## src/rtl/riscv_run_monitor.sv

```systemverilog
// riscv_run_monitor: observes the single-cycle RISC-V core's PC and counts RUN
// cycles and retired instructions. It detects program end (PC held for
// HALT_CYCLES consecutive cycles) or a cycle-budget timeout. On halt it
// snapshots NUM_CH watched words and compares them against expected values to
// give a registered per-channel mismatch and a pass/fail verdict.
// Optional feature macro: RUN_MONITOR_JUMP_CNT_EN adds a jump_count output that
// counts taken branches/jumps (a PC change that is not PC+4).
module riscv_run_monitor #(
  parameter int XLEN        = 64,
  parameter int NUM_CH      = 5,
  parameter int HALT_CYCLES = 4,
  parameter int MAX_CYCLES  = 1000,
  parameter int CNT_W       = 32
) (
  input  logic                     clk,
  input  logic                     reset,
  input  logic                     enable,
  input  logic                     clear,
  input  logic [XLEN-1:0]          pc,
  input  logic [NUM_CH*XLEN-1:0]   watch_data,
  input  logic [NUM_CH*XLEN-1:0]   expected,
  output logic [2:0]               state,
  output logic [CNT_W-1:0]         cycle_count,
  output logic [CNT_W-1:0]         instr_count,
  output logic [NUM_CH*XLEN-1:0]   snapshot,
  output logic [NUM_CH-1:0]        mismatch,
  output logic                     pass,
  output logic                     fail,
`ifdef RUN_MONITOR_JUMP_CNT_EN
  output logic [CNT_W-1:0]         jump_count,
`endif
  output logic [XLEN-1:0]          halt_pc
);

  typedef enum logic [2:0] {
    ST_IDLE    = 3'd0,
    ST_RUN     = 3'd1,
    ST_CHECK   = 3'd2,
    ST_DONE    = 3'd3,
    ST_TIMEOUT = 3'd4
  } state_e;

  // The stable counter must hold HALT_CYCLES on the halting edge without wrapping.
  localparam int STABLE_W = $clog2(HALT_CYCLES + 1);
  // Timeout compare is done wide enough for both the counter and the budget.
  localparam int CMP_W    = (CNT_W + 1 > 32) ? CNT_W + 1 : 32;

  state_e                   state_q;
  logic [CNT_W-1:0]         cycle_count_q, cycle_count_d;
  logic [CNT_W-1:0]         instr_count_q, instr_count_d;
  logic [NUM_CH*XLEN-1:0]   snapshot_q;
  logic [NUM_CH-1:0]        mismatch_q, mismatch_d;
  logic [XLEN-1:0]          halt_pc_q;
  logic [XLEN-1:0]          prev_pc_q;
  logic [STABLE_W-1:0]      stable_cnt_q, stable_cnt_d;
  logic [CNT_W:0]           cycle_next;
  logic                     pc_changed;
  logic                     halt_det;
  logic                     timeout_det;
`ifdef RUN_MONITOR_JUMP_CNT_EN
  logic [CNT_W-1:0]         jump_count_q, jump_count_d;
`endif

  // Next-state values for RUN: saturating counters, halt and timeout detection, verdict compare.
  always_comb begin
    // NOTE: every always_comb output is assigned before any condition so no latch is inferred.
    pc_changed    = (pc != prev_pc_q);
    cycle_count_d = (cycle_count_q == '1) ? cycle_count_q : cycle_count_q + 1'b1;
    instr_count_d = instr_count_q;
    stable_cnt_d  = stable_cnt_q + 1'b1;
    if (pc_changed) begin
      instr_count_d = (instr_count_q == '1) ? instr_count_q : instr_count_q + 1'b1;
      stable_cnt_d  = '0;
    end
`ifdef RUN_MONITOR_JUMP_CNT_EN
    jump_count_d = jump_count_q;
    if (pc_changed && (pc != (prev_pc_q + XLEN'(4))) && (jump_count_q != '1))
      jump_count_d = jump_count_q + 1'b1;
`endif
    halt_det    = !pc_changed && (stable_cnt_q == STABLE_W'(HALT_CYCLES - 1));
    cycle_next  = {1'b0, cycle_count_q} + 1'b1;
    timeout_det = (CMP_W'(cycle_next) == CMP_W'(MAX_CYCLES));
    mismatch_d  = '0;
    for (int ch = 0; ch < NUM_CH; ch++)
      mismatch_d[ch] = (snapshot_q[ch*XLEN +: XLEN] != expected[ch*XLEN +: XLEN]);
  end

  // Monitor FSM with all observable results held in registers.
  always_ff @(posedge clk) begin
    // NOTE: state registers use non-blocking assignments so every update sees pre-edge values.
    if (reset) begin
      state_q       <= ST_IDLE;
      cycle_count_q <= '0;
      instr_count_q <= '0;
      snapshot_q    <= '0;
      mismatch_q    <= '0;
      halt_pc_q     <= '0;
      prev_pc_q     <= '0;
      stable_cnt_q  <= '0;
`ifdef RUN_MONITOR_JUMP_CNT_EN
      jump_count_q  <= '0;
`endif
    end else begin
      case (state_q)
        ST_IDLE: begin
          if (enable) begin
            prev_pc_q    <= pc;
            stable_cnt_q <= '0;
            state_q      <= ST_RUN;
          end
        end
        ST_RUN: begin
          cycle_count_q <= cycle_count_d;
          instr_count_q <= instr_count_d;
          stable_cnt_q  <= stable_cnt_d;
          prev_pc_q     <= pc;
`ifdef RUN_MONITOR_JUMP_CNT_EN
          jump_count_q  <= jump_count_d;
`endif
          if (halt_det) begin
            snapshot_q <= watch_data;
            halt_pc_q  <= pc;
            state_q    <= ST_CHECK;
          end else if (timeout_det) begin
            state_q    <= ST_TIMEOUT;
          end
        end
        ST_CHECK: begin
          mismatch_q <= mismatch_d;
          state_q    <= ST_DONE;
        end
        ST_DONE, ST_TIMEOUT: begin
          if (clear) begin
            cycle_count_q <= '0;
            instr_count_q <= '0;
            snapshot_q    <= '0;
            mismatch_q    <= '0;
            halt_pc_q     <= '0;
            stable_cnt_q  <= '0;
`ifdef RUN_MONITOR_JUMP_CNT_EN
            jump_count_q  <= '0;
`endif
            state_q       <= ST_IDLE;
          end
        end
        default: state_q <= ST_IDLE;
      endcase
    end
  end

  assign state       = state_q;
  assign cycle_count = cycle_count_q;
  assign instr_count = instr_count_q;
  assign snapshot    = snapshot_q;
  assign mismatch    = mismatch_q;
  assign halt_pc     = halt_pc_q;
  assign pass        = (state_q == ST_DONE) && (mismatch_q == '0);
  assign fail        = ((state_q == ST_DONE) && (mismatch_q != '0)) || (state_q == ST_TIMEOUT);
`ifdef RUN_MONITOR_JUMP_CNT_EN
  assign jump_count  = jump_count_q;
`endif

endmodule

```

## config.mk

```make
export PLATFORM = asap7
export DESIGN_NAME = riscv_run_monitor
export DESIGN_NICKNAME = d
export VERILOG_FILES = /design/src/rtl/riscv_run_monitor.sv
export SDC_FILE = /design/constraint.sdc
export NUM_CORES = 1
export LEC_CHECK = 0
export BUFFER_PORTS_ARGS = -buffer_cell BUFx2_ASAP7_75t_R
export CELL_PAD_IN_SITES_DETAIL_PLACEMENT = 0
export CELL_PAD_IN_SITES_GLOBAL_PLACEMENT = 1
export CORE_AREA = 1 1 39.4 39.6
export CORNER = TC
export DETAILED_ROUTE_END_ITERATION = 12
export DIE_AREA = 0 0 40.4 40.6
export HOLD_SLACK_MARGIN = 10.0
export PLACE_DENSITY_LB_ADDON = 0.05
export SYNTH_ARGS = -nofsm -noshare
export SYNTH_HDL_FRONTEND = slang
export SYNTH_SLANG_ARGS = --single-unit
```

## constraint.sdc

```tcl
# times in ps, capacitances in fF
create_clock -name clk -period 390 [get_ports clk]
set_input_delay 19.5 -clock clk [delete_from_list [all_inputs] [get_ports clk]]
set_output_delay 19.5 -clock clk [all_outputs]
set_load 2 [all_outputs]
```

## asap7_excerpts/config.mk

```make
# Some lines of asap7/config.mk
# A value set with ?= is a default, which the design's own settings replace.
export DONT_USE_CELLS          = *x1p*_ASAP7* *xp*_ASAP7*
export DONT_USE_CELLS          += SDF* ICG*
export PLACE_DENSITY ?= 0.60
export MIN_ROUTING_LAYER       ?= M2
export MIN_CLK_ROUTING_LAYER   ?= M4
export MAX_ROUTING_LAYER       ?= M7
```

## asap7_excerpts/tech.lef

```lef
# Some lines of asap7/lef/asap7_tech_1x_201209.lef
LAYER M1
  TYPE ROUTING ;
  DIRECTION VERTICAL ;
  PITCH 0.036 ;
  WIDTH 0.018 ;
END M1
LAYER M2
  TYPE ROUTING ;
  DIRECTION HORIZONTAL ;
  WIDTH 0.018 ;
  PITCH 0.045 0.036 ;
END M2
LAYER M3
  TYPE ROUTING ;
  DIRECTION VERTICAL ;
  PITCH 0.036 ;
  WIDTH 0.018 ;
END M3
LAYER M4
  TYPE ROUTING ;
  DIRECTION HORIZONTAL ;
  PITCH 0.048 ;
  WIDTH 0.024 ;
END M4
LAYER M5
  TYPE ROUTING ;
  DIRECTION VERTICAL ;
  PITCH 0.048 ;
  WIDTH 0.024 ;
END M5
LAYER M6
  TYPE ROUTING ;
  DIRECTION HORIZONTAL ;
  PITCH 0.064 ;
  WIDTH 0.032 ;
END M6
LAYER M7
  TYPE ROUTING ;
  DIRECTION VERTICAL ;
  PITCH 0.064 ;
  WIDTH 0.032 ;
  TYPE ROUTING ;
  DIRECTION VERTICAL ;
END M7
# Some lines of asap7/lef/asap7sc7p5t_28_R_1x_220121a.lef
SITE asap7sc7p5t
  CLASS CORE ;
  SIZE 0.054 BY 0.270 ;
END asap7sc7p5t
```

## asap7_excerpts/setRC.tcl

```tcl
# Some lines of asap7/setRC.tcl
# kohm/um and fF/um, for estimates until the routed wires are extracted.
set_layer_rc -layer M2 -resistance 4.62311E-02 -capacitance 1.84542E-01
set_layer_rc -layer M3 -resistance 3.63251E-02 -capacitance 1.53955E-01
set_layer_rc -layer M4 -resistance 2.03083E-02 -capacitance 1.89434E-01
set_layer_rc -layer M5 -resistance 1.93005E-02 -capacitance 1.71593E-01
set_layer_rc -layer M6 -resistance 1.18619E-02 -capacitance 1.76146E-01
set_layer_rc -layer M7 -resistance 1.25311E-02 -capacitance 1.47030E-01
set_wire_rc -signal -resistance 3.23151E-02 -capacitance 1.73323E-01
set_wire_rc -clock -resistance 5.13971E-02 -capacitance 1.44549E-01
```

## asap7_excerpts/cells.lib

```liberty
/* Parts of the Liberty data used for synthesis and timing (excerpt, values as in the source). It
   holds, for a selection of cell families, the type with the most total area after synthesis of the
   first run. It also covers part of the worst setup path after layout of the first run. Some of
   that path's arcs have their delay table, with only the index points near the path's slews and
   loads. Where several tables fit an arc's edges, the slowest sets its delay; tables that set no
   delay on this path are left out. The other tables are samples, cut to their first index points.
   All files have the units and conditions of the first. Other cells, attributes and tables are
   omitted. */
/* asap7/lib/NLDM/asap7sc7p5t_AO_RVT_TT_nldm_211120.lib.gz */
library (asap7sc7p5t_AO_RVT_TT_nldm_211120) {
  delay_model : table_lookup;
  capacitive_load_unit (1,ff);
  leakage_power_unit : "1pW";
  time_unit : "1ps";
  voltage_unit : "1V";
  nom_temperature : 25;
  nom_voltage : 0.7;
  operating_conditions (PVT_0P7V_25C) {
    process : 1;
    temperature : 25;
    voltage : 0.7;
  }
  lu_table_template (delay_template_7x7_x1) {
    variable_1 : input_net_transition;
    variable_2 : total_output_net_capacitance;
  }
  power_lut_template (power_template_7x7_x1) {
    variable_1 : input_transition_time;
    variable_2 : total_output_net_capacitance;
  }
  cell (AOI21x1_ASAP7_75t_R) {
    area : 0.11664;
    leakage_power () {
      value : 126.959;
    }
    pin (Y) {
      direction : output;
      function : "(!A1 * !B) + (!A2 * !B)";
      timing () {
        related_pin : "A2";
        timing_sense : negative_unate;
        timing_type : combinational;
        cell_rise (delay_template_7x7_x1) {
          index_1 ("10, 20");
          index_2 ("0.36, 0.72, 1.44");
          values ( \
            "10.205, 11.6247, 14.4887", \
            "12.4691, 14.1163, 17.1697" \
          );
        }
      }
      internal_power () {
        related_pin : "B";
        when : "(!A1 * !A2)";
        rise_power (power_template_7x7_x1) {
          index_1 ("5, 10");
          index_2 ("0.36, 0.72, 1.44");
          values ( \
            "0.253657, 0.257604, 0.26242", \
            "0.247912, 0.252821, 0.257262" \
          );
        }
      }
    }
    pin (A1) {
      direction : input;
      capacitance : 1.11252;
    }
    pin (A2) {
      direction : input;
      capacitance : 0.963289;
    }
    pin (B) {
      direction : input;
      capacitance : 1.13437;
    }
  }
}
/* asap7/lib/NLDM/asap7sc7p5t_INVBUF_RVT_TT_nldm_220122.lib.gz */
library (asap7sc7p5t_INVBUF_RVT_TT_nldm_211120) {
  lu_table_template (delay_template_7x7_x1) {
    variable_1 : input_net_transition;
    variable_2 : total_output_net_capacitance;
  }
  cell (BUFx6f_ASAP7_75t_R) {
    area : 0.1458;
    pin (Y) {
      direction : output;
      function : "A";
      timing () {
        related_pin : "A";
        timing_sense : positive_unate;
        timing_type : combinational;
        cell_fall (delay_template_7x7_x1) {
          index_1 ("20, 40");
          index_2 ("5.76, 11.52");
          values ( \
            "23.4789, 27.2467", \
            "29.6023, 33.501" \
          );
        }
      }
    }
    pin (A) {
      direction : input;
      capacitance : 1.20287;
    }
  }
}
/* asap7/lib/NLDM/asap7sc7p5t_SEQ_RVT_TT_nldm_220123.lib */
library (asap7sc7p5t_SEQ_RVT_TT_nldm_220123) {
  lu_table_template (delay_template_7x7) {
    variable_1 : input_net_transition;
    variable_2 : total_output_net_capacitance;
  }
  power_lut_template (passive_power_template_7x1) {
    variable_1 : input_transition_time;
  }
  cell (DFFHQNx1_ASAP7_75t_R) {
    area : 0.2916;
    leakage_power () {
      value : 229.737;
    }
    pin (QN) {
      direction : output;
      function : "IQN";
      timing () {
        related_pin : "CLK";
        timing_sense : non_unate;
        timing_type : rising_edge;
        cell_fall (delay_template_7x7) {
          index_1 ("5, 10, 20, 40");
          index_2 ("1.44, 2.88");
          values ( \
            "50.6291, 58.9449", \
            "52.3665, 60.6831", \
            "55.6394, 63.9543", \
            "61.2689, 69.5821" \
          );
        }
      }
    }
    pin (CLK) {
      direction : input;
      capacitance : 0.474736;
      internal_power () {
        when : "(!D * !QN)";
        fall_power (passive_power_template_7x1) {
          index_1 ("5, 10, 20");
          values ( \
            "0.573837, 0.570405, 0.564506" \
          );
        }
      }
    }
    pin (D) {
      direction : input;
      capacitance : 0.558822;
    }
    ff (IQN,IQNN) {
      clocked_on : "CLK";
      next_state : "!D";
    }
  }
}
/* asap7/lib/NLDM/asap7sc7p5t_SIMPLE_RVT_TT_nldm_211120.lib.gz */
library (asap7sc7p5t_SIMPLE_RVT_TT_nldm_211120) {
  lu_table_template (delay_template_7x7_x1) {
    variable_1 : input_net_transition;
    variable_2 : total_output_net_capacitance;
  }
  cell (NAND2x2_ASAP7_75t_R) {
    area : 0.1458;
    leakage_power () {
      value : 182.471;
    }
    pin (Y) {
      direction : output;
      function : "(!A) + (!B)";
    }
    pin (A) {
      direction : input;
      capacitance : 1.92205;
    }
    pin (B) {
      direction : input;
      capacitance : 2.03952;
    }
  }
  cell (OR4x1_ASAP7_75t_R) {
    area : 0.10206;
    pin (Y) {
      direction : output;
      function : "(A) + (B) + (C) + (D)";
      timing () {
        related_pin : "D";
        timing_sense : positive_unate;
        timing_type : combinational;
        cell_fall (delay_template_7x7_x1) {
          index_1 ("10, 20");
          index_2 ("0.72, 1.44, 2.88");
          values ( \
            "37.6846, 41.7428, 48.3407", \
            "39.549, 43.6281, 50.2253" \
          );
        }
      }
    }
    pin (A) {
      direction : input;
      capacitance : 0.596175;
    }
    pin (B) {
      direction : input;
      capacitance : 0.551855;
    }
    pin (C) {
      direction : input;
      capacitance : 0.547777;
    }
    pin (D) {
      direction : input;
      capacitance : 0.567232;
    }
  }
  cell (XNOR2x1_ASAP7_75t_R) {
    area : 0.17496;
    pin (Y) {
      direction : output;
      function : "(A * B) + (!A * !B)";
      timing () {
        related_pin : "A";
        timing_sense : positive_unate;
        timing_type : combinational;
        when : "B";
        cell_fall (delay_template_7x7_x1) {
          index_1 ("10, 20, 40");
          index_2 ("0.72, 1.44");
          values ( \
            "19.3918, 21.6212", \
            "22.6639, 24.9484", \
            "27.9816, 30.2574" \
          );
        }
      }
    }
    pin (A) {
      direction : input;
      capacitance : 1.51956;
    }
    pin (B) {
      direction : input;
      capacitance : 1.51635;
    }
  }
  cell (XNOR2x2_ASAP7_75t_R) {
    area : 0.16038;
    leakage_power () {
      value : 236.537;
    }
    pin (Y) {
      direction : output;
      function : "(A * B) + (!A * !B)";
    }
    pin (A) {
      direction : input;
      capacitance : 0.972655;
    }
    pin (B) {
      direction : input;
      capacitance : 0.940348;
    }
  }
}
```

; ---- Cells and area after synthesis of the first run, for the excerpt's cell types
[synth_cell_usage]
columns = cell_type, n, total_area_um2
row1 = DFFHQNx1, 523, 152.507
row2 = AOI21x1, 397, 46.306
row3 = XNOR2x2, 274, 43.944
row4 = NAND2x2, 300, 43.740
row5 = OR4x1, 84, 8.573
row6 = XNOR2x1, 24, 4.199
row7 = BUFx6f, 8, 1.166
row8 = other types (35), 2158, 167.364
row9 = total, 3768, 467.799

; ---- Cell delays on the worst setup path of the routed design of the first run
; Extracted parasitics: loads include the wires, and delays are computed at the effective capacitance, not at the whole load.
[layout_path_start]
kind = reg-to-reg
launch_clock_arrival_ps = 98.3
[layout_arcs]
columns = cell_type, pins, edges, wire_delay_in_ps, input_transition_ps, fanout, load_fF, arc_delay_ps, t_out_ps
row1 = DFFHQNx1, CLK to QN, rise to fall, 0.0, 16.2, 2, 2.25, 59.0, 157.3
row2 = XNOR2x1, A to Y, fall to fall, 0.1, 31.2, 1, 0.63, 25.3, 182.7
row3 = OR4x1, D to Y, fall to fall, 0.0, 12.0, 1, 1.20, 40.7, 223.5
row4 = OR4x1, D to Y, fall to fall, 0.2, 17.5, 2, 1.94, 45.4, 269.0
row5 = OR3x1, C to Y, fall to fall, 0.1, 23.1, 1, 1.57, 35.7, 304.9
row6 = OR5x2, C to Y, fall to fall, 0.3, 18.2, 5, 5.00, 67.1, 372.3
row7 = BUFx6f, A to Y, fall to fall, 0.3, 34.6, 5, 9.05, 28.0, 400.7
row8 = BUFx10, A to Y, fall to fall, 5.0, 23.7, 43, 34.97, 31.7, 437.4
row9 = OR3x1, C to Y, fall to fall, 25.8, 85.7, 1, 1.09, 42.6, 505.8
row10 = AOI21x1, A2 to Y, fall to rise, 0.1, 16.1, 1, 0.65, 12.8, 518.7
[layout_path_end]
arrival_time_ps = 518.7
required_ps = 464.6
path_slack_ps = -54.2

==> results of run 1 <==
==> timing repair <==
| action | 4_1_cts | 5_1_grt |
|---|---|---|
| hold buffers | 1081 | 449 |
| pin swaps | 3 | 11 |
| setup endpoints to repair | 389 | 439 |
| resized for setup | 41 | 29 |
| gates cloned | 3 | 4 |
| hold endpoints to repair | 472 | 416 |
| setup buffers | 2 | 2 |
==> registers in the layout, indices dropped and copies added, names as in the netlist <==
signal	flops
snapshot	320
prev_pc_q	64
cycle_count	32
halt_pc	64
mismatch	5
state	3
stable_cnt_q	3
instr_count	32
==> how the worst min path moves through the flow <==
stage	end	slack, ps	cells past startpoint
after global routing	halt_pc[1]$_SDFFE_PP0P_	10	7
final	mismatch[3]$_SDFFE_PP0P_	14	6
after global placement	snapshot[180]$_SDFFE_PP0P_	55	4
after floorplan	halt_pc[0]$_SDFFE_PP0P_	36	3
after CTS	snapshot[38]$_SDFFE_PP0P_	-45	4
after detailed placement	snapshot[258]$_SDFFE_PP0P_	55	4
==> power groups by stage <==
| stage | Combinational [W] | Clock, W | Sequential [W] |
|---|---|---|---|
| floorplan | 0.000290 | 0 | 0.00170 |
| global placement | 0.000523 | 0 | 0.00170 |
| detailed placement | 0.000522 | 0 | 0.00170 |
| CTS | 0.000716 | 0.00138 | 0.00165 |
| global route | 0.000831 | 0.00143 | 0.00165 |
| finish | 0.000797 | 0.00137 | 0.00165 |
==> cell type report <==
class / count / area [sq um]
Fill cell: 8474 / 771
Tap cell: 356 / 10.4
Timing Repair Buffer: 2969 / 230
Clock buffer: 57 / 13.9
Inverter: 876 / 38.4
Sequential cell: 523 / 153
Clock inverter: 3 / 0.219
Multi-Input combinational cell: 2148 / 254
==> metal layers <==
layer	GRT usage	wire (microns)	part of all wire
M6	0	0	0
M7	0	0	0
M2	0.297	7450	0.37
M5	0.0688	1560	0.077
M3	0.253	8680	0.43
M4	0.0747	2510	0.12
==> cell families (layout without fill, tap and decap cells) <==
| family | count (synthesis) | after routing |
|---|---|---|
| AOI/OAI and AO/OA | 652 | 652 |
| DFF | 523 | 523 |
| buffers and inverters | 1098 | 3905 |
| and+or+nand+nor | 1178 | 1179 |
| xor gates and xnor gates | 317 | 317 |
==> worst min-delay path, stage by stage <==
cell	delay (ps)
BUFx2_ASAP7_75t_R	17
OAI22x1_ASAP7_75t_R	10
OR4x1_ASAP7_75t_R	16
OR5x1_ASAP7_75t_R	24
NAND2x1_ASAP7_75t_R	11
AOI21x1_ASAP7_75t_R	11
==> layout by cell type (no fill, tap or decap), types with 14 or more instances in the layout <==
master / count
XOR2x2_ASAP7_75t_R: 19
XNOR2x1_ASAP7_75t_R: 24
DFFHQNx1_ASAP7_75t_R: 523
BUFx4f_ASAP7_75t_R: 16
BUFx16f_ASAP7_75t_R: 33
AND3x1_ASAP7_75t_R: 27
OA211x2_ASAP7_75t_R: 73
OR3x1_ASAP7_75t_R: 432
NOR2x1_ASAP7_75t_R: 32
NAND2x2_ASAP7_75t_R: 302
OAI22x1_ASAP7_75t_R: 29
AO221x1_ASAP7_75t_R: 19
NAND2x1_ASAP7_75t_R: 172
AOI21x1_ASAP7_75t_R: 397
BUFx6f_ASAP7_75t_R: 40
BUFx2_ASAP7_75t_R: 2699
AND2x2_ASAP7_75t_R: 17
OA21x2_ASAP7_75t_R: 29
OR5x1_ASAP7_75t_R: 47
INVx1_ASAP7_75t_R: 869
BUFx12f_ASAP7_75t_R: 28
XNOR2x2_ASAP7_75t_R: 274
OAI21x1_ASAP7_75t_R: 14
AO22x1_ASAP7_75t_R: 30
AO21x1_ASAP7_75t_R: 35
OR4x1_ASAP7_75t_R: 84
AND4x1_ASAP7_75t_R: 21
BUFx3_ASAP7_75t_R: 186
OR2x2_ASAP7_75t_R: 16
==> metrics by stage <==
step                      std cells  TNS [ps]  instance area (sq um)  setup slack (ps)  power, W
after detailed placement       5331     -8013                    567             -29.5   0.00222
after floorplan                3768     -4.64                    468             -4.64   0.00199
after CTS                      6477    -11283                    664             -35.7   0.00375
after global routing           6932    -19115                    699             -65.3   0.00391
final                          6932    -14769                    699             -54.2   0.00382
after global placement         5331     -7864                    567             -28.8   0.00222
==> results_dict.tcl, run 1 <==
set metrics [dict create \
    power_density_nw_per_um2 5460 \
    root_buffer "BUFx8_ASAP7_75t_R" \
    antenna_violating_nets_post_route 0 \
    dp_hpwl_microns 16000 \
    grt_pass1_wl_microns 26900 \
    cell_internal_pwr_w 0.00284 \
    ctsHtreeMaxLevel 2 \
    worst_ir_drop_vdd_mv 2.67 \
    ys_seq_elements 523 \
    highest_delay_cell_along_the_critical_path "OR5x2_ASAP7_75t_R" \
    utilization 0.476 \
    synth_top_flop_cell "DFFHQNx1_ASAP7_75t_R" \
    initialDrtViolationCount 599 \
    num_rows 142 \
    critical_path.startpoint "prev_pc_q[13]$_SDFFE_PP0P_" \
    synthAdderAreaFrac 0 \
    fin_hold_viols 0 \
    timing.critical_path.buf_inv 2 \
    postSynthNetCount 4476 \
    crit_path_capture_type "flop" \
    area_growth_pct 49.4 \
    finalSetupViolCount 395 \
    cpLargestDelayFamily "simple AND/OR/NAND/NOR gates" \
    cp_cell_sequence "XNOR2x1 > OR4x1 > OR4x1 > OR3x1 > OR5x2 > BUFx6f > BUFx10 > OR3x1 > AOI21x1" \
    clock_sink_count 523 \
    synthArstFlopShare 0 \
    largest_fanout_on_the_critical_path 43 \
    grt_overflow 0 \
    worst-endpoint-arrival_ps 519 \
    clk_latency_ps 99 \
    fp.coreArea_sq_um 1470 \
    drive_above_1_share 0.576 \
    synth_seq_area_share 0.326 \
    p_seq_frac 0.432 \
    clkSlewWorstSetupHoldPaths_ps 16 \
    final_min_period_over_clock_period 1.14 \
    synth_area_leader_cell "DFFHQNx1_ASAP7_75t_R" \
    worst_setup_start_kind "flop" \
    cts_made_buffers 35 \
    timing.setup.critical_path_class "flop to flop" \
    yosys.area_share.xor_xnor 0.109 \
    netSwitchingFraction 0.255 \
    cts_tree "built" \
    worstHoldPathType "input pin to flop" \
    critical_path_cell_count 9 \
    r2r_cells 9 \
    largest_family_of_logic_cells_by_synthesized_area "simple AND/OR/NAND/NOR gates" \
    io_pins 1166 \
    critical-path-max-stage-delay_ps 67 \
    vias 45727 \
    yosys.area_share.simple 0.267 \
    violations "negative setup slack" \
    fmax_ghz 2.25 \
    area_fraction_in_compound_gates_after_synthesis 0.165 \
    start_util 0.318 \
    finalHoldWorstSlack_ps 14.3 \
    remaining_drc_errors 0 \
    yosys.cell_count.top_type "INVx1_ASAP7_75t_R" \
    antenna_cells_inserted 0 \
    fin_worst_skew_ps 9.95 \
    fin_nets 7261 \
    clockBufferDepth 3 \
    dieArea_sq_um 1640 \
    max_slew.worst_pin.slew_ps 230 \
    via_count_of_the_first_global_routing_pass 39893 \
    synthTopCellsByArea "DFFHQNx1_ASAP7_75t_R (33%), AOI21x1_ASAP7_75t_R (9.9%), XNOR2x2_ASAP7_75t_R (9.4%), NAND2x2_ASAP7_75t_R (9.4%), INVx1_ASAP7_75t_R (8.1%)" \
    fp.dieH_microns 40.6 \
    cellLeakagePower_nw 711 \
    port_buffer_cells 1165 \
    netlist_area_sq_um 468 \
    place_congestion 0.608 \
    detail_route.first_pass.iterations 4 \
    finalCriticalPeriod_ps 444 \
    power.clock.fraction 0.359 \
    routedWlPerCell_microns 2.91 \
    fraction_of_post_synthesis_cell_area_in_the_top_cell_type_by_area 0.326 \
    reg2reg_from "prev_pc_q[13]$_SDFFE_PP0P_" \
    cap_violations 0 \
    worstSetupEndpoint "snapshot[94]$_SDFFE_PP0P_" \
    rsz0062_at_grt "true" \
    most_frequent_cells_after_synthesis "INVx1_ASAP7_75t_R (870), DFFHQNx1_ASAP7_75t_R (523), OR3x1_ASAP7_75t_R (432)" \
    yosysUniqueCellTypes 42 \
    hp-start "expected[252]" \
    p_switching_w 0.000973 \
    result_of_the_run "complete, but fails checks" \
    rrSetupSlack_ps -54 \
    die_width_microns 40.4 \
    grtUsageTotal 0.140 \
    synthesis.area_per_instance_sq_um 0.124 \
    relSlewSlack 0.281 \
    power.share.combinational 0.209 \
    yosysWarningCount 1 \
    setup_slack_ps -54.2 \
    r2r_end "snapshot[94]$_SDFFE_PP0P_" \
    number_of_vias_per_cell_after_detailed_routing 6.60 \
    worstPathRequired_ps 465 \
    syn-instance-count 3768 \
    grt_start_max_net_pins 102 \
    drt-total-wl_microns 20200 \
    slew_viol_final 0 \
]
Power figures use the tool's default switching activity.
==> run 2, diff against run 1 <==
--- a/config.mk
+++ b/config.mk
@@ -5,6 +5,7 @@
 export SDC_FILE = /design/constraint.sdc
 export NUM_CORES = 1
 export LEC_CHECK = 0
+export ABC_AREA = 1
 export BUFFER_PORTS_ARGS = -buffer_cell BUFx2_ASAP7_75t_R
 export CELL_PAD_IN_SITES_DETAIL_PLACEMENT = 0
 export CELL_PAD_IN_SITES_GLOBAL_PLACEMENT = 1
@@ -12,6 +13,7 @@
 export CORNER = TC
 export DETAILED_ROUTE_END_ITERATION = 12
 export DIE_AREA = 0 0 40.4 40.6
+export GPL_TIMING_DRIVEN = 0
 export HOLD_SLACK_MARGIN = 10.0
 export PLACE_DENSITY_LB_ADDON = 0.05
 export SYNTH_ARGS = -nofsm -noshare
==> results_dict.tcl, run 2 <==
set metrics [dict create \
    result_of_the_run "complete, but fails checks" \
    violations "negative setup slack" \
    highest_delay_cell_along_the_critical_path "DFFHQNx1_ASAP7_75t_R" \
    root_buffer "BUFx8_ASAP7_75t_R" \
    synth_top_flop_cell "DFFHQNx1_ASAP7_75t_R" \
    multiInputGateArea_sq_um 263 \
    remaining_drc_errors 0 \
    synth_area_leader_cell "DFFHQNx1_ASAP7_75t_R" \
    fillerInstances 8799 \
    fin_worst_skew_ps 11.2 \
    utilization 0.492 \
    drive_above_1_share 0.556 \
    setup_slack_ps -12.0 \
    number_of_vias_per_cell_after_detailed_routing 6.45 \
    postSynthNetCount 4554 \
    fp.coreArea_sq_um 1470 \
    fin_total_pwr_w 0.0124 \
    fp.dieH_microns 40.6 \
    fraction_of_post_synthesis_cell_area_in_the_top_cell_type_by_area 0.326 \
    grt_overflow 0 \
    yosys.area_share.xor_xnor 0.117 \
    dp_hpwl_microns 17300 \
    rrSetupSlack_ps -12 \
    worstSetupEndpoint "snapshot[41]$_SDFFE_PP0P_" \
    grt_start_max_net_pins 22 \
    largest_fanout_on_the_critical_path 7 \
    ys_seq_elements 523 \
    cp_cell_sequence "XOR2x2 > NAND2x1 > NOR2x1 > NAND3x1 > NOR2x1 > NAND2x2 > NOR2x2 > NAND2x1 > AO21x2 > BUFx6f > BUFx6f > BUFx12f > BUFx6f > BUFx12f > AOI21x1 > NOR2x1" \
    ff_latch_area_sq_um 153 \
    syn-instance-count 3846 \
    synthTopCellsByArea "DFFHQNx1_ASAP7_75t_R (33%), NOR2x1_ASAP7_75t_R (13%), AOI21x1_ASAP7_75t_R (9.6%), XOR2x2_ASAP7_75t_R (8.1%), AO21x1_ASAP7_75t_R (7.7%)" \
    worstHoldPathType "input pin to flop" \
    num_rows 142 \
    synthAdderAreaFrac 0 \
    final_min_period_over_clock_period 1.03 \
    start_util 0.318 \
    relSlewSlack 0.739 \
    antenna_cells_inserted 0 \
    most_frequent_cells_after_synthesis "NOR2x1_ASAP7_75t_R (674), INVx1_ASAP7_75t_R (637), DFFHQNx1_ASAP7_75t_R (523)" \
    timing.setup.critical_path_class "flop to flop" \
    worstPathRequired_ps 469 \
    final_common_cell "BUFx2_ASAP7_75t_R" \
    slew_viol_final 0 \
    finalCriticalPeriod_ps 402 \
    grtUsageTotal 0.147 \
    area_fraction_in_compound_gates_after_synthesis 0.228 \
    clock_sink_count 523 \
    finalHoldWorstSlack_ps 14.2 \
    vias 46901 \
    fmax_ghz 2.49 \
    fin_nets 7597 \
    synth_seq_area_share 0.326 \
    clkSlewWorstSetupHoldPaths_ps 21 \
    dieArea_sq_um 1640 \
    critical-path-max-stage-delay_ps 55 \
    netlist_area_sq_um 468 \
    cellLeakagePower_nw 661 \
    r2r_cells 16 \
    routedWlPerCell_microns 2.90 \
    critical_path.startpoint "prev_pc_q[28]$_SDFFE_PP0P_" \
    worst_ir_drop_vdd_mv 5.18 \
    worst-endpoint-arrival_ps 481 \
    power_density_nw_per_um2 17100 \
    cts_tree "built" \
    finalSetupViolCount 266 \
    die_width_microns 40.4 \
    yosys.area_share.simple 0.216 \
    via_count_of_the_first_global_routing_pass 39989 \
    io_pins 1166 \
    largest_register_ffs 320 \
    detail_route.first_pass.iterations 5 \
    layout_common_cells "BUFx2_ASAP7_75t_R (3078), NOR2x1_ASAP7_75t_R (657), INVx1_ASAP7_75t_R (636)" \
    drt-total-wl_microns 21100 \
    fin_hold_viols 0 \
    rsz0062_at_grt "true" \
    place_congestion 0.640 \
    ctsHtreeMaxLevel 2 \
    largest_family_of_logic_cells_by_synthesized_area "compound AO/OA/AOI/OAI gates" \
    cts_made_buffers 36 \
    port_buffer_cells 1164 \
    crit_path_capture_type "flop" \
    yosysWarningCount 1 \
    max_slew.worst_pin.slew_ps 83.4 \
    synthArstFlopShare 0 \
    r2r_end "snapshot[41]$_SDFFE_PP0P_" \
    yosys.cell_count.top_type "NOR2x1_ASAP7_75t_R" \
    cap_violations 0 \
    clk_latency_ps 100 \
    yosysUniqueCellTypes 39 \
    reg2reg_from "prev_pc_q[28]$_SDFFE_PP0P_" \
    grt_pass1_wl_microns 27900 \
    worst_setup_start_kind "flop" \
    clockBufferDepth 3 \
    initialDrtViolationCount 566 \
    area_growth_pct 54.7 \
    antenna_violating_nets_post_route 0 \
    synthesis.area_per_instance_sq_um 0.122 \
]
[run 2: cell types whose count changed in the layout (fill, tap and decap cells not counted), moves of 171 or more]
cell	delta
AO21x1_ASAP7_75t_R	+377
XNOR2x2_ASAP7_75t_R	-171
INVx1_ASAP7_75t_R	-233
OR3x1_ASAP7_75t_R	-414
BUFx2_ASAP7_75t_R	+379
NAND2x2_ASAP7_75t_R	-295
NOR2x1_ASAP7_75t_R	+625
XOR2x2_ASAP7_75t_R	+218
[run 2: worst max-delay path, delay by kind of cell, from the launching register on]
| kind | cells | cell delay (ps) |
|---|---|---|
| AND/OR/NAND/NOR | 8 | 138 |
| buffers and inverters | 5 | 101 |
| flip-flops | 1 | 55 |
| AO/OA/AOI/OAI | 2 | 44 |
| XOR/XNOR | 1 | 32 |
[run 2: per-layer routing]
layer  routed length [microns]  vias up  share of wire  track usage
M1                           -    18193              -            -
M2                        7820    24964           0.37        0.312
M3                        9350     2989           0.44        0.271
M4                        2570      751           0.12       0.0783
M5                        1330        4          0.063       0.0630
M6                           0        0              0            0
M7                           0        -              0     0.000436
[run 2: worst min path at each step]
stage | cells after the start | from | slack (ps) | to
2_1_floorplan | 2 | watch_data[0] | 28 | snapshot[0]$_SDFFE_PP0P_
3_3_place_gp | 3 | watch_data[232] | 47 | snapshot[232]$_SDFFE_PP0P_
3_5_place_dp | 3 | watch_data[30] | 47 | snapshot[30]$_SDFFE_PP0P_
4_1_cts | 5 | watch_data[186] | -33 | snapshot[186]$_SDFFE_PP0P_
5_1_grt | 7 | watch_data[184] | 9 | snapshot[184]$_SDFFE_PP0P_
6_report | 7 | watch_data[234] | 14 | snapshot[234]$_SDFFE_PP0P_
[run 2: report_power, final]
| part | total (W) | switching (W) | internal (W) |
|---|---|---|---|
| clock | 0.00137 | 0.000653 | 0.000715 |
| combinational | 0.00750 | 0.00387 | 0.00364 |
| sequential | 0.00349 | 0.000692 | 0.00280 |
[run 2: logic make-up after synthesis]
| family | after synthesis |
|---|---|
| AOI/OAI and AO/OA | 1006 |
| DFF | 523 |
| xor gates and xnor gates | 340 |
| and+or+nand+nor | 1107 |
| buffers and inverters | 870 |
[run 2: final cells by class]
cell class,count,share of cell area
multi-input combinational,2453,0.364
timing repair buffer,3007,0.312
sequential,523,0.211
inverter,646,0.0393
buffer,222,0.0391
clock buffer,55,0.0184
tap,356,0.0143
clock inverter,10,0.00167
[run 2: per-stage QoR]
stage               setup TNS [ps]  worst slack [ps]  cell area (sq um)  cells
detailed placement           -6518             -25.1                563   5366
global route                 -7765             -29.8                724   7272
floorplan                        0              33.7                468   3846
finish                       -1207             -12.0                724   7272
global placement             -7640             -27.9                563   5366
CTS                          -2917             -14.8                668   6562
[run 2: what timing repair did]
| action | in CTS | in global routing |
|---|---|---|
| setup buffers | 13 | 20 |
| gates resized for setup | 150 | 53 |
| pin swaps | 101 | 61 |
| hold buffers | 1095 | 682 |
| gates cloned | 23 | 10 |
| hold endpoints to repair | 461 | 251 |
| endpoints found under the setup margin | 389 | 433 |
